[src/rtl/hazard_unit_v.sv]
// hazard_unit_v: pipeline hazard unit (forwarding, load-use and vector-memory stalls, stall profiling)
// Ports: Ra1D/Ra2D/Ra1E/Ra2E/WA3E/WA3M/WA3W register addresses; RegWriteM/RegWriteW write enables;
//   MemtoRegE load in E; MemAccessD/MemAccessE vector LW/SW in D/E.
//   ForwardAE/ForwardBE operand selects (00 regfile, 01 ResultW, 10 ALUOutM);
//   StallF/StallD/FlushE combined stall; MemBusy data memory occupied; StallCount saturating stall cycles.
module hazard_unit_v #(
  parameter int REG_W      = 5,
  parameter int VMEM_BEATS = 4,
  parameter int CNT_W      = 16
) (
  input  logic             clk,
  input  logic             reset,
  input  logic [REG_W-1:0] Ra1D,
  input  logic [REG_W-1:0] Ra2D,
  input  logic [REG_W-1:0] Ra1E,
  input  logic [REG_W-1:0] Ra2E,
  input  logic [REG_W-1:0] WA3E,
  input  logic [REG_W-1:0] WA3M,
  input  logic [REG_W-1:0] WA3W,
  input  logic             RegWriteM,
  input  logic             RegWriteW,
  input  logic             MemtoRegE,
  input  logic             MemAccessD,
  input  logic             MemAccessE,
  output logic [1:0]       ForwardAE,
  output logic [1:0]       ForwardBE,
  output logic             StallF,
  output logic             StallD,
  output logic             FlushE,
  output logic             MemBusy,
  output logic [CNT_W-1:0] StallCount
);
  logic [3:0]       cnt_q, cnt_d;
  logic [CNT_W-1:0] scnt_q, scnt_d;
  logic             ld_stall, mem_stall, stall;
  always_comb begin
    ForwardAE = (RegWriteM && Ra1E == WA3M) ? 2'b10 : (RegWriteW && Ra1E == WA3W) ? 2'b01 : 2'b00;
    ForwardBE = (RegWriteM && Ra2E == WA3M) ? 2'b10 : (RegWriteW && Ra2E == WA3W) ? 2'b01 : 2'b00;
    ld_stall  = MemtoRegE && (Ra1D == WA3E || Ra2D == WA3E);
    // cnt==1 is the last busy beat, so a D access may proceed and reach M just as memory frees up
    mem_stall = MemAccessD && (MemAccessE || cnt_q > 4'd1);
    stall     = ld_stall || mem_stall;
    cnt_d     = MemAccessE ? 4'(VMEM_BEATS - 1) : (cnt_q != 4'd0) ? cnt_q - 4'd1 : cnt_q;
    scnt_d    = (stall && scnt_q != '1) ? scnt_q + CNT_W'(1) : scnt_q;
  end
  assign StallF     = stall;
  assign StallD     = stall;
  assign FlushE     = stall;
  assign MemBusy    = cnt_q != 4'd0;
  assign StallCount = scnt_q;
  always_ff @(posedge clk or posedge reset) begin
    if (reset) begin
      cnt_q  <= 4'd0;
      scnt_q <= '0;
    end else begin
      cnt_q  <= cnt_d;
      scnt_q <= scnt_d;
    end
  end
endmodule

[config.mk]
export PLATFORM = ihp-sg13g2
export DESIGN_NAME = hazard_unit_v
export DESIGN_NICKNAME = d
export VERILOG_FILES = /design/src/rtl/hazard_unit_v.sv
export SDC_FILE = /design/constraint.sdc
export NUM_CORES = 1
export LEC_CHECK = 0
export BUFFER_PORTS_ARGS = -buffer_cell sg13g2_buf_4
export CORE_MARGIN = 17
export CORE_UTILIZATION = 49
export DETAILED_ROUTE_END_ITERATION = 6
export HOLD_SLACK_MARGIN = 0.15
export PLACE_DENSITY = 0.91
export SLEW_MARGIN = 15
export SYNTH_ARGS = -nofsm -noshare
export SYNTH_HDL_FRONTEND = slang
export SYNTH_SLANG_ARGS = --single-unit
[constraint.sdc]
create_clock -name clk -period 1.7 [get_ports clk]
set_input_delay 0.17 -clock clk [delete_from_list [all_inputs] [get_ports clk]]
set_output_delay 0.17 -clock clk [all_outputs]
set_load 0.02 [all_outputs]
==> key figures, run 1 <==
Run status
  • Status: completed

Clock tree
  • TritonCTS Sinks: 20
  • CTS tree: built
  • Clock transition at the registers of the reported paths: 60 ps
  • H-tree depth: 2
  • Root Buffer: buf_2
  • Clock Latency Late Sink: 190 ps
  • Total CTS buffers: 5
  • Post-CTS Resized: 0
  • Buffer depth of the longest clock path: 2

Drt
  • Number of remaining DRC errors: 0
  • WL/cell: about 25 µm
  • Total wire length: roughly 5500 µm
  • Routed Metal2 length: roughly 2800 µm
  • Metal3 wire length: between 2000 and 3000 µm
  • Drt initial violations: 50
  • Vias per std cell: 5.428
  • WL Metal4: a little over 80 µm
  • Total iterations of the first detailed-routing run: 4
  • Vias post-DR: 1205
  • Post-DRT Antenna Nets: 0

Pwr
  • Final Total Pwr: around 0.0016 W
  • Pwr/cell area: about 460 mW/mm²
  • Maximum vdd ir drop: approximately 2100 µV
  • Static Leakage: approximately 94 nW

Critical path
  • Crit. End Element: register
  • Critical path type: reg -> reg
  • Startpoint types: register
  • WP data arrival: roughly 1500 ps
  • WP data required: ~1800 ps
  • Max FO, Critical Path: 5
  • Worst R2R Path Depth: 6

Timing
  • Unrepaired setup endpoints after global routing: no
  • Final Cycle Share: between 80% and 90%
  • Worst Tran Pin Value: roughly 210 ps
  • Endpoints failing setup: 0
  • Final Hold Vio Count: 0
  • Max transition margin: about 90%
  • Peak Freq: between 0.6 and 0.7 GHz
  • Clock skew: 5.413 ps
  • Slew Limit Fails: 0
  • Setup TNS: 0 ps
  • Fin crit period: 1444 ps
  • Max-fanout violation count: 0

Synth
  • Synth Flop Type: dfrbpq_1
  • Post-synth cell types: 30
  • Mapped Area: roughly 0.0024 mm²
  • Top cells by area, synth: dfrbpq_1 41%, xor2_1 18%, xnor2_1 6.1%, nor4_1 3.7%, nand2_1 3.0%
  • Synthesized Nets: between 150 and 200
  • Area leader, netlist: dfrbpq_1
  • Synthesized instance count: roughly 140
  • #FFs+latches synth: 20
  • Synth Area per Inst: 16.54 µm²
  • Synthesis Warnings: 1
  • Synth top area share: around 41%
  • Seq/Total Area, Yosys: just over 40%

Floorplan
  • TAP cells: 0
  • Ports: between 60 and 70
  • Die Wd: just over 100 µm
  • Core area: 0.004442 mm²
  • Row cnt: 17
  • Initial core utilization: 53.64%
  • Die height: a little over 100 µm
  • DIE AREA: 0.01076 mm²

Finish
  • Final Util: between 70% and 80%
  • Area growth syn-to-layout: 44.25%
  • Fraction of layout cells with a size suffix above 1: roughly a third
  • Final nets: 266
  • FF/Latch Area: just under 0.001 mm²
  • Cell area after layout: 0.003436 mm²
  • Multi-input logic area: roughly 0.0013 mm²
  • Inserted Diodes: 0
  • # fillers: 184

Place
  • Area after DPL: approximately 0.0033 mm²
  • RePlAce Congestion: ~0.63
  • I/O Buffers: 65
  • DP HPWL: ~4700 µm

Run
  • # Max-Cap Violations: 0

Global route
  • Initial antenna violation count: 0
  • Largest net degree at the start of global routing: 9
  • Total grt overflow: 0
  • GRT Overall Usage: 7.278%
  • First-pass GRT wire length: 8582 µm
  • Vias in the first global route: roughly 1300

Worst hold path
  • Worst hold path class: in -> async
-- area by class of cell --
cell class	instances	share of cell area, %
Timing Repair Buffer	78	30.99
Inverter	12	1.901
Sequential cell	20	28.51
Clock buffer	5	1.320
Multi-Input combinational cell	107	37.28
-- through the flow --
| stage | hold slack (ps) | instances | setup slack [ps] |
|---|---|---|---|
| global placement | 293.1 | 211 | 295.5 |
| detailed placement | 293.7 | 211 | 237.4 |
| global route | 299.4 | 222 | 110.8 |
| CTS | 293.1 | 217 | 19.30 |
| floorplan | 222.7 | 144 | 427.7 |
| finish | 300.4 | 222 | 255.6 |
-- synth_stat cells, types with 3 or more instances --
cell type and count:
nor2_1 4, nand2b_1 4, inv_1 12, nor4_1 8
xnor2_1 10, a21oi_1 5, o21ai_1 4, nand3_1 3
dfrbpq_1 20, nand2_1 10, xor2_1 29, nor3_1 7
and3_1 3
-- state kept, by name (all words and copies together) (netlist names) --
signal and cells:
cnt_q 4, StallCount 16
-- layout by cell type, fill, tap and decap left out, types with 2 or more instances in the layout --
cell | netlist | routed
nand2b_1 | 4 | 4
nor4_2 | 2 | 2
nor3_2 | 2 | 2
nand2_1 | 10 | 10
buf_2 | 2 | 6
and2_1 | 2 | 2
inv_1 | 12 | 12
xor2_1 | 29 | 29
buf_1 | 2 | 10
nor4_1 | 8 | 8
and4_1 | 2 | 2
nand4_1 | 2 | 2
mux2_1 | 2 | 2
nand3_1 | 3 | 3
buf_4 | 0 | 65
xnor2_1 | 10 | 10
dfrbpq_1 | 20 | 20
and3_1 | 3 | 3
nor2_1 | 4 | 4
a21oi_1 | 5 | 5
o21ai_1 | 4 | 4
nor3_1 | 7 | 7
-- logic make-up (layout without fill, tap and decap cells) --
kind of cell              after synthesis  count (layout)  synth area share (%)
AOI/OAI and AO/OA                      12              12                 5.025
xor gates and xnor gates               39              39                 23.76
buffers and inverters                  17              95                 5.103
DFF                                    20              20                 41.13
muxes                                   2               2                 1.523
and+or+nand+nor                        54              54                 23.46
-- per-layer routing --
metal	part of all wire [%]	vias up	global-route usage (%)
Metal2	51	522	17.91
Metal3	48	23	11.93
Metal4	1.5	0	0
Metal5	0	-	0
Metal1	-	660	-
-- power breakdown --
part	internal (W)	total, W	switching [W]
Combinational	0.000280	0.000525	0.000245
Sequential	0.000810	0.000899	0.0000892
Clock	0.0000585	0.000154	0.0000949
-- worst max-delay path: stages (launching register included) --
cell	delay [ps]
dfrbpq_1	240
nand4_1	230
nor4_2	210
buf_1	160
nand3_1	160
nor3_1	150
mux2_1	190
-- worst paths after layout --
| kind | startpoint | to | slack (ps) |
|---|---|---|---|
| worst max-delay path | StallCount[1]$_DFFE_PP0P_ | StallCount[13]$_DFFE_PP0P_ | 260 |
| worst min-delay path | reset | cnt_q[0]$_DFFE_PP0P_ | 300 |
| worst max register to register | StallCount[1]$_DFFE_PP0P_ | StallCount[13]$_DFFE_PP0P_ | 260 |
| worst min register to register | StallCount[8]$_DFFE_PP0P_ | StallCount[8]$_DFFE_PP0P_ | 310 |
| max in group asynchronous | reset | StallCount[1]$_DFFE_PP0P_ | 1120 |
| min in group clk | StallCount[8]$_DFFE_PP0P_ | StallCount[8]$_DFFE_PP0P_ | 310 |
-- repair_timing --
item                                    in CTS  in global routing
hold buffers                                 1                  0
endpoints found under the hold margin        1                  0
setup buffers                                0                  5
endpoints found under the setup margin       0                  3
Note: power is estimated with default switching activity, not from simulation.
==> run 2, diff against run 1 <==
--- a/config.mk
+++ b/config.mk
@@ -5,9 +5,10 @@
 export SDC_FILE = /design/constraint.sdc
 export NUM_CORES = 1
 export LEC_CHECK = 0
+export ABC_AREA = 1
 export BUFFER_PORTS_ARGS = -buffer_cell sg13g2_buf_4
 export CORE_MARGIN = 17
-export CORE_UTILIZATION = 49
+export CORE_UTILIZATION = 50
 export DETAILED_ROUTE_END_ITERATION = 6
 export HOLD_SLACK_MARGIN = 0.15
 export PLACE_DENSITY = 0.91
==> constraint.sdc (replaced) <==
create_clock -name clk -period 1.5 [get_ports clk]
set_input_delay 0.15 -clock clk [delete_from_list [all_inputs] [get_ports clk]]
set_output_delay 0.15 -clock clk [all_outputs]
set_load 0.02 [all_outputs]
==> run 2 against run 1 <==
Net effect:
- first-iteration DRC count grew to 2.6 times the previous value
- the flow now finishes with violations (setup timing)
- combinational power shrank 0.8%
- power grew 5.6%
- area after synthesis grew 8.8%
- largest power group unchanged
- non-clock buffer count grew 27
==> key figures, run 2 <==
Timing
  • Worst Tran Pin Value: 251.3 ps (+39.29 ps)
  • Max-fanout violation count: 0 (unchanged)
  • Slew Limit Fails: 0 (unchanged)
  • Peak Freq: 0.6353 GHz (-8.2%)
  • Clock skew: 4.773 ps (-0.6402 ps)
  • Unrepaired setup endpoints after global routing: yes
  • Final Hold Vio Count: 0 (unchanged)
  • Max transition margin: 89.98% (-1.6 points)
  • Endpoints failing setup: 15 (+15)
  • Fin crit period: 1574 ps (+129.6 ps)
  • Final Cycle Share: 104.9% (+20 points)
  • Fin worst setup slack: -74.04 ps (-329.6 ps)

Global route
  • Vias in the first global route: 1564 (+21%)
  • Largest net degree at the start of global routing: 9 (unchanged)
  • Total grt overflow: 0 (unchanged)
  • GRT Overall Usage: 9.070% (+1.8 points)
  • Initial antenna violation count: 0 (unchanged)
  • First-pass GRT wire length: 10740 µm (+25%)

Synth
  • Mapped Area: 0.002591 mm² (+8.8%)
  • Post-synth cell types: 22 (-27%)
  • Synth Flop Type: dfrbpq_1
  • Synth top area share: 37.82% (-3.3 points)
  • Area leader, netlist: dfrbpq_1
  • Multiplexer area fraction after synthesis: 0% (-1.5 points)
  • Largest family of logic cells by synthesized area: simple AND/OR/NAND/NOR gates
  • Compound-Gate Fraction of Synth Area: 4.689% (-0.34 points)
  • Synthesis Warnings: 1 (unchanged)
  • Synthesized Nets: 226 (+22%)
  • Top cells by area, synth: dfrbpq_1 38%, xnor2_1 14%, nand3_1 13%, nand2_1 6.2%, xor2_1 4.5%
  • #FFs+latches synth: 20 (unchanged)
  • Seq/Total Area, Yosys: 37.82% (-3.3 points)
  • Synth Area per Inst: 14.08 µm² (-15%)
  • Post-synth top cells: 38 x nand3_1, 25 x xnor2_1, 22 x nand2_1, 20 x dfrbpq_1, 16 x inv_1
  • Most frequent cell after synthesis: nand3_1
  • Synthesized instance count: 184 (+28%)
  • XOR/XNOR Fraction of Synth Area: 18.49% (-5.3 points)
  • Simple-gate share of the synthesized area: 32.14% (+8.7 points)

Floorplan
  • Initial core utilization: 53.24% (-0.39 points)
  • DIE AREA: 0.01123 mm² (+4.4%)
  • Die Wd: 106.0 µm (+2.2%)
  • Die height: 106.0 µm (+2.2%)
  • Ports: 66 (unchanged)
  • Core area: 0.004866 mm² (+9.6%)
  • TAP cells: 0 (unchanged)
  • Row cnt: 18 (+1)

Clock tree
  • H-tree depth: 2 (unchanged)
  • CTS tree: built
  • Buffer depth of the longest clock path: 2 (unchanged)
  • Clock Latency Late Sink: 190 ps (about the same)
  • Root Buffer: buf_4
  • Clock transition at the registers of the reported paths: 40 ps (-20 ps)
  • Total CTS buffers: 5 (unchanged)
  • TritonCTS Sinks: 20 (unchanged)

Drt
  • Post-DRT Antenna Nets: 0 (unchanged)
  • Uppermost layer routed: Metal4
  • Vias per std cell: 5.662 (+4.3%)
  • Total iterations of the first detailed-routing run: 4 (unchanged)
  • WL Metal4: 445 µm (+450%)
  • Vias post-DR: 1642 (+36%)
  • Routed Metal2 length: 3943 µm (+40%)
  • Drt initial violations: 128 (+160%)
  • Total wire length: 7257 µm (+32%)
  • Metal3 wire length: 2868 µm (+9.3%)
  • WL/cell: 25.02 µm (+0.70%)
  • Number of remaining DRC errors: 0 (unchanged)

Critical path
  • Crit path from: StallCount[1]$_DFFE_PP0P_
  • Max FO, Critical Path: 6 (+1)
  • Worst-path cell with the longest stage delay: nand4_1
  • WP data arrival: 1640 ps (+120 ps)
  • CP peak stage delay: 220 ps (-20 ps)
  • WP data required: 1570 ps (-210 ps)
  • Cell chain of the critical path: nand2_2, nor3_2, nand4_1, nor3_2, nand4_1, nor2_2, nand3_1, nand2_1, buf_2, nand3_1, nand2_1
  • Worst R2R Path Depth: 11 (+5)
  • Reg2reg setup slack: -70 ps (-330 ps)
  • Crit. End Element: register
  • Worst r2r src: StallCount[1]$_DFFE_PP0P_
  • Startpoint types: register
  • Critical path type: reg -> reg
  • Crit Reg-Reg Endpoint: StallCount[8]$_DFFE_PP0P_

Finish
  • Fraction of layout cells with a size suffix above 1: 29.66% (-5.5 points)
  • Leading cell type in the layout, fill and taps excluded: buf_4
  • Cell area after layout: 0.003888 mm² (+13%)
  • Area growth syn-to-layout: 50.07%
  • Final Util: 79.90% (+2.5 points)
  • Most frequent cells in the layout: 71 x buf_4, 38 x nand3_1, 38 x buf_1
  • Max FFs per register: 16 (unchanged)
  • Inserted Diodes: 0 (unchanged)
  • Final std cells w/o fill: 290 (+31%)
  • Final nets: 331 (+24%)

Pwr
  • Maximum vdd ir drop: 3459 µV (+66%)
  • Final Total Pwr: 0.001665 W (+5.6%)
  • Static Leakage: 93.21 nW (-0.51%)
  • Pwr/cell area: 428.2 mW/mm² (-6.7%)

Place
  • Area after DPL: 0.003582 mm² (+7.3%)
  • Dpl cells: 259 (+23%)
  • RePlAce Congestion: 0.5657 (-9.9%)
  • I/O Buffers: 65 (unchanged)
  • DP HPWL: 5553 µm (+18%)
  • Post-Place Worst Slack: -138.3 ps (-375.7 ps)

Run
  • # Max-Cap Violations: 0 (unchanged)

Run status
  • Failing checks: setup timing
  • Status: finished, violations left

Worst hold path
  • Worst hold path class: in -> async
[run 2: stage by stage]
stage | TNS [ps] | hold WS (ps)
finish | -644.8 | 259.3
global route | -2701 | 265.1
CTS | -1.142 | 254.0
detailed placement | -1642 | 281.8
global placement | 0 | 281.5
floorplan | -2452 | 208.7
[run 2: cell families (layout without fill, tap and decap cells)]
| group | count (synthesis) | after routing |
|---|---|---|
| AND/OR/NAND/NOR | 94 | 94 |
| XOR/XNOR | 33 | 33 |
| buffers and inverters | 24 | 130 |
| flip-flops | 20 | 20 |
| AO/OA/AOI/OAI | 13 | 13 |
[run 2: critical path: cells and delay by family (launching register included)]
kind                   cells  cell delay [ps]
DFF                        1              200
and+or+nand+nor           10             1120
buffers and inverters      1              140
[run 2: worst max-delay path by stage]
stage,to,slack (ps),cells past startpoint
floorplan,StallCount[9]$_DFFE_PP0P_,-200,10
global placement,StallCount[1]$_DFFE_PP0P_,3,11
detailed placement,StallCount[3]$_DFFE_PP0P_,-140,11
CTS,StallCount[8]$_DFFE_PP0P_,-1,10
global route,StallCount[13]$_DFFE_PP0P_,-200,11
finish,StallCount[8]$_DFFE_PP0P_,-70,11
[run 2: where the power goes]
group	internal (W)	total, W	switching (W)
Combinational	0.000260	0.000521	0.000261
Sequential	0.000834	0.000875	0.0000405
Clock	0.000145	0.000269	0.000124
[run 2: area by class of cell]
class,instances,area [µm²]
multi-input combinational,140,1441
sequential,20,987.0
clock buffer,8,94.35
timing repair buffer,105,1270
fill,210,978.0
inverter,17,96.16
[run 2: routing by layer]
metal | vias to the layer above | GRT usage, %
Metal3 | 90 | 12.03
Metal1 | 844 | -
Metal2 | 708 | 25.85
Metal5 | - | 0
Metal4 | 0 | 0.1747
[run 2: what timing repair did]
action | 4_1_cts | 5_1_grt
endpoints found under the setup margin | 15 | 16
cloned | 0 | 0
hold buffers | 1 | 0
resized for setup | 6 | 4
hold endpoints to repair | 2 | 0
setup buffers | 21 | 4
pin swaps | 10 | 10
==> run 3, diff against run 2 <==
--- a/config.mk
+++ b/config.mk
@@ -7,12 +7,11 @@
 export LEC_CHECK = 0
 export ABC_AREA = 1
 export BUFFER_PORTS_ARGS = -buffer_cell sg13g2_buf_4
-export CORE_MARGIN = 17
 export CORE_UTILIZATION = 50
 export DETAILED_ROUTE_END_ITERATION = 6
 export HOLD_SLACK_MARGIN = 0.15
 export PLACE_DENSITY = 0.91
-export SLEW_MARGIN = 15
+export SLEW_MARGIN = 20
 export SYNTH_ARGS = -nofsm -noshare
 export SYNTH_HDL_FRONTEND = slang
 export SYNTH_SLANG_ARGS = --single-unit
==> constraint.sdc (replaced) <==
create_clock -name clk -period 1.54 [get_ports clk]
set_input_delay 0.154 -clock clk [delete_from_list [all_inputs] [get_ports clk]]
set_output_delay 0.154 -clock clk [all_outputs]
set_load 0.02 [all_outputs]
==> run 3 against run 2 <==
Net effect:
- the flow still finishes with violations (setup timing)
- cell area decreased by 0.98%
- clock skew barely moved
- die area increased by 1.9%
- fmax down 2.7%
- non-clock buffer count shrank 9
- power is 3.5% lower
- sequential power decreased by 2.3%
- first-iteration DRC count fell by 16%
==> key figures, run 3 (synthesized netlist as in run 2, its figures left out) <==
Critical path
  • Worst r2r src: StallCount[0]$_DFFE_PP0P_
  • WP data arrival: 1680 ps (+40 ps)
  • Worst path top cell family by delay: simple AND/OR/NAND/NOR gates
  • WP data required: 1600 ps (+30 ps)
  • Max FO, Critical Path: 5 (-1)
  • Worst-path cell with the longest stage delay: nand4_1
  • Crit path top cell by count: nor3_2
  • Critical path type: reg -> reg
  • Reg2reg setup slack: -80 ps (about the same)
  • Crit. End Element: register
  • Buffers & Inverters on Critical Path: 2 (+1)
  • Startpoint types: register
  • Cell chain of the critical path: nand2_2, nor3_2, nand4_1, nor3_2, nand4_1, buf_2, nor3_2, nand3_1, buf_2, nand3_1, nand2_1
  • Crit path from: StallCount[0]$_DFFE_PP0P_
  • Worst R2R Path Depth: 11 (unchanged)
  • Crit Reg-Reg Endpoint: StallCount[9]$_DFFE_PP0P_
  • CP peak stage delay: 210 ps (about the same)

Floorplan
  • DIE AREA: 0.01145 mm² (+1.9%)
  • Core area: 0.004866 mm² (unchanged)
  • Ports: 66 (unchanged)
  • Initial core utilization: 53.24% (unchanged)
  • Die Wd: 107.0 µm (+0.94%)
  • Die height: 107.0 µm (+0.94%)
  • Row cnt: 18 (unchanged)
  • TAP cells: 0 (unchanged)

Timing
  • Clock skew: 4.993 ps (+0.2198 ps)
  • Max-fanout violation count: 0 (unchanged)
  • Peak Freq: 0.6180 GHz (-2.7%)
  • Fin crit period: 1618 ps (+44.04 ps)
  • Worst Tran Pin Value: 220.5 ps (-30.81 ps)
  • Fin worst setup slack: -78.08 ps (-4.037 ps)
  • Final Cycle Share: 105.1% (+0.13 points)
  • Final Hold Vio Count: 0 (unchanged)
  • Unrepaired setup endpoints after global routing: yes
  • Slew Limit Fails: 0 (unchanged)
  • Endpoints failing setup: 15 (unchanged)
  • Max transition margin: 91.21% (+1.2 points)

Drt
  • Total wire length: 6685 µm (-7.9%)
  • WL Metal4: 583 µm (+31%)
  • Routed Metal2 length: 3190 µm (-19%)
  • Total iterations of the first detailed-routing run: 4 (unchanged)
  • Post-DRT Antenna Nets: 0 (unchanged)
  • Uppermost layer routed: Metal5
  • Vias post-DR: 1638 (-0.24%)
  • Vias per std cell: 5.829 (+3.0%)
  • Number of remaining DRC errors: 0 (unchanged)
  • Drt initial violations: 107 (-16%)
  • Metal3 wire length: 2870 µm (about the same)
  • WL/cell: 23.79 µm (-4.9%)

Pwr
  • Maximum vdd ir drop: 3723 µV (+7.6%)
  • Static Leakage: 97.56 nW (+4.7%)
  • Pwr/cell area: 417.3 mW/mm² (-2.5%)

Place
  • I/O Buffers: 65 (unchanged)
  • DP HPWL: 5230 µm (-5.8%)
  • RePlAce Congestion: 0.5703 (+0.81%)
  • Post-Place Worst Slack: -52.89 ps (+85.40 ps)

Finish
  • # fillers: 201 (-4.3%)
  • Most frequent cells in the layout: 71 x buf_4, 38 x nand3_1, 27 x buf_1
  • Final Util: 79.12% (-0.78 points)
  • Fraction of layout cells with a size suffix above 1: 31.32% (+1.7 points)
  • Final nets: 322 (-2.7%)
  • Area growth syn-to-layout: 48.60%
  • Max FFs per register: 16 (unchanged)
  • Inserted Diodes: 0 (unchanged)
  • Multi-input logic area: 0.001452 mm² (+0.76%)
  • Leading cell type in the layout, fill and taps excluded: buf_4
  • FF/Latch Area: 987.0 µm² (unchanged)

Clock tree
  • H-tree depth: 2 (unchanged)
  • Clock Latency Late Sink: 180 ps (about the same)
  • TritonCTS Sinks: 20 (unchanged)
  • Total CTS buffers: 5 (unchanged)
  • Buffer depth of the longest clock path: 2 (unchanged)
  • Clock transition at the registers of the reported paths: 40 ps (about the same)
  • Root Buffer: buf_4
  • CTS tree: built

Global route
  • Largest net degree at the start of global routing: 9 (unchanged)
  • First-pass GRT wire length: 9777 µm (-8.9%)
  • GRT Overall Usage: 7.764% (-1.3 points)
  • Vias in the first global route: 1540 (-1.5%)
  • Initial antenna violation count: 0 (unchanged)
  • Total grt overflow: 0 (unchanged)

Run status
  • Status: finished, violations left
  • Failing checks: setup timing

Run
  • # Max-Cap Violations: 0 (unchanged)

Worst hold path
  • Worst hold path class: in -> async
-- run 3: changes by cell type in the layout (fill, tap and decap cells not counted) --
cell	previous run	this run
inv_2	2	1
nor4_2	0	1
inv_1	15	16
nand2_2	1	2
nor2b_2	1	0
buf_8	1	2
nor4_1	2	1
nor2b_1	3	4
buf_2	2	3
buf_1	38	27
nand2_1	22	21
-- run 3: layer usage --
layer,global-route usage (%),vias up
Metal2,19.66,695
Metal5,0,-
Metal3,12.15,113
Metal1,-,828
Metal4,0.1713,2
-- run 3: worst max path at each step --
stage,end,slack (ps),depth (start not counted)
2_1_floorplan,StallCount[9]$_DFFE_PP0P_,-160,10
3_3_place_gp,StallCount[3]$_DFFE_PP0P_,60,10
3_5_place_dp,StallCount[4]$_DFFE_PP0P_,-50,10
4_1_cts,StallCount[3]$_DFFE_PP0P_,6,12
5_1_grt,StallCount[13]$_DFFE_PP0P_,-220,11
6_report,StallCount[9]$_DFFE_PP0P_,-80,11
-- run 3: cell type report --
type	instances	area share (%)
clock buffer	8	2.451
multi-input combinational	140	37.70
timing repair buffer	96	31.76
inverter	17	2.451
sequential	20	25.64
-- run 3: worst reg2reg max path, stage by stage (launching register included) --
cell and delay [ps]:
dfrbpq_2 190, nand2_2 70, nor3_2 120, nand4_1 210, nor3_2 150, nand4_1 130
buf_2 130, nor3_2 100, nand3_1 160, buf_2 140, nand3_1 50, nand2_1 50
-- run 3: where the power goes --
group | switching [W] | internal [W]
clock | 0.000114 | 0.000141
sequential | 0.0000418 | 0.000813
combinational | 0.000240 | 0.000256
-- run 3: stage by stage --
| step | instance area [µm²] | total power [W] | instances | hold slack [ps] | setup TNS [ps] |
|---|---|---|---|---|---|
| after global routing | 3850 | 0.001684 | 281 | 273.3 | -3036 |
| after global placement | 3603 | 0.001303 | 262 | 280.6 | 0 |
| after CTS | 3727 | 0.001573 | 272 | 259.3 | 0 |
| final | 3850 | 0.001607 | 281 | 260.3 | -865.5 |
| after detailed placement | 3603 | 0.001315 | 262 | 282.5 | -497.1 |
| after floorplan | 2598 | 0.001102 | 184 | 212.7 | -1872 |
-- run 3: repair_timing --
item,CTS,global route
hold buffers,1,0
pin swaps,0,18
resized for setup,2,11
hold endpoints to repair,2,0
cloned,0,0
setup endpoints to repair,14,19
setup buffers,1,9
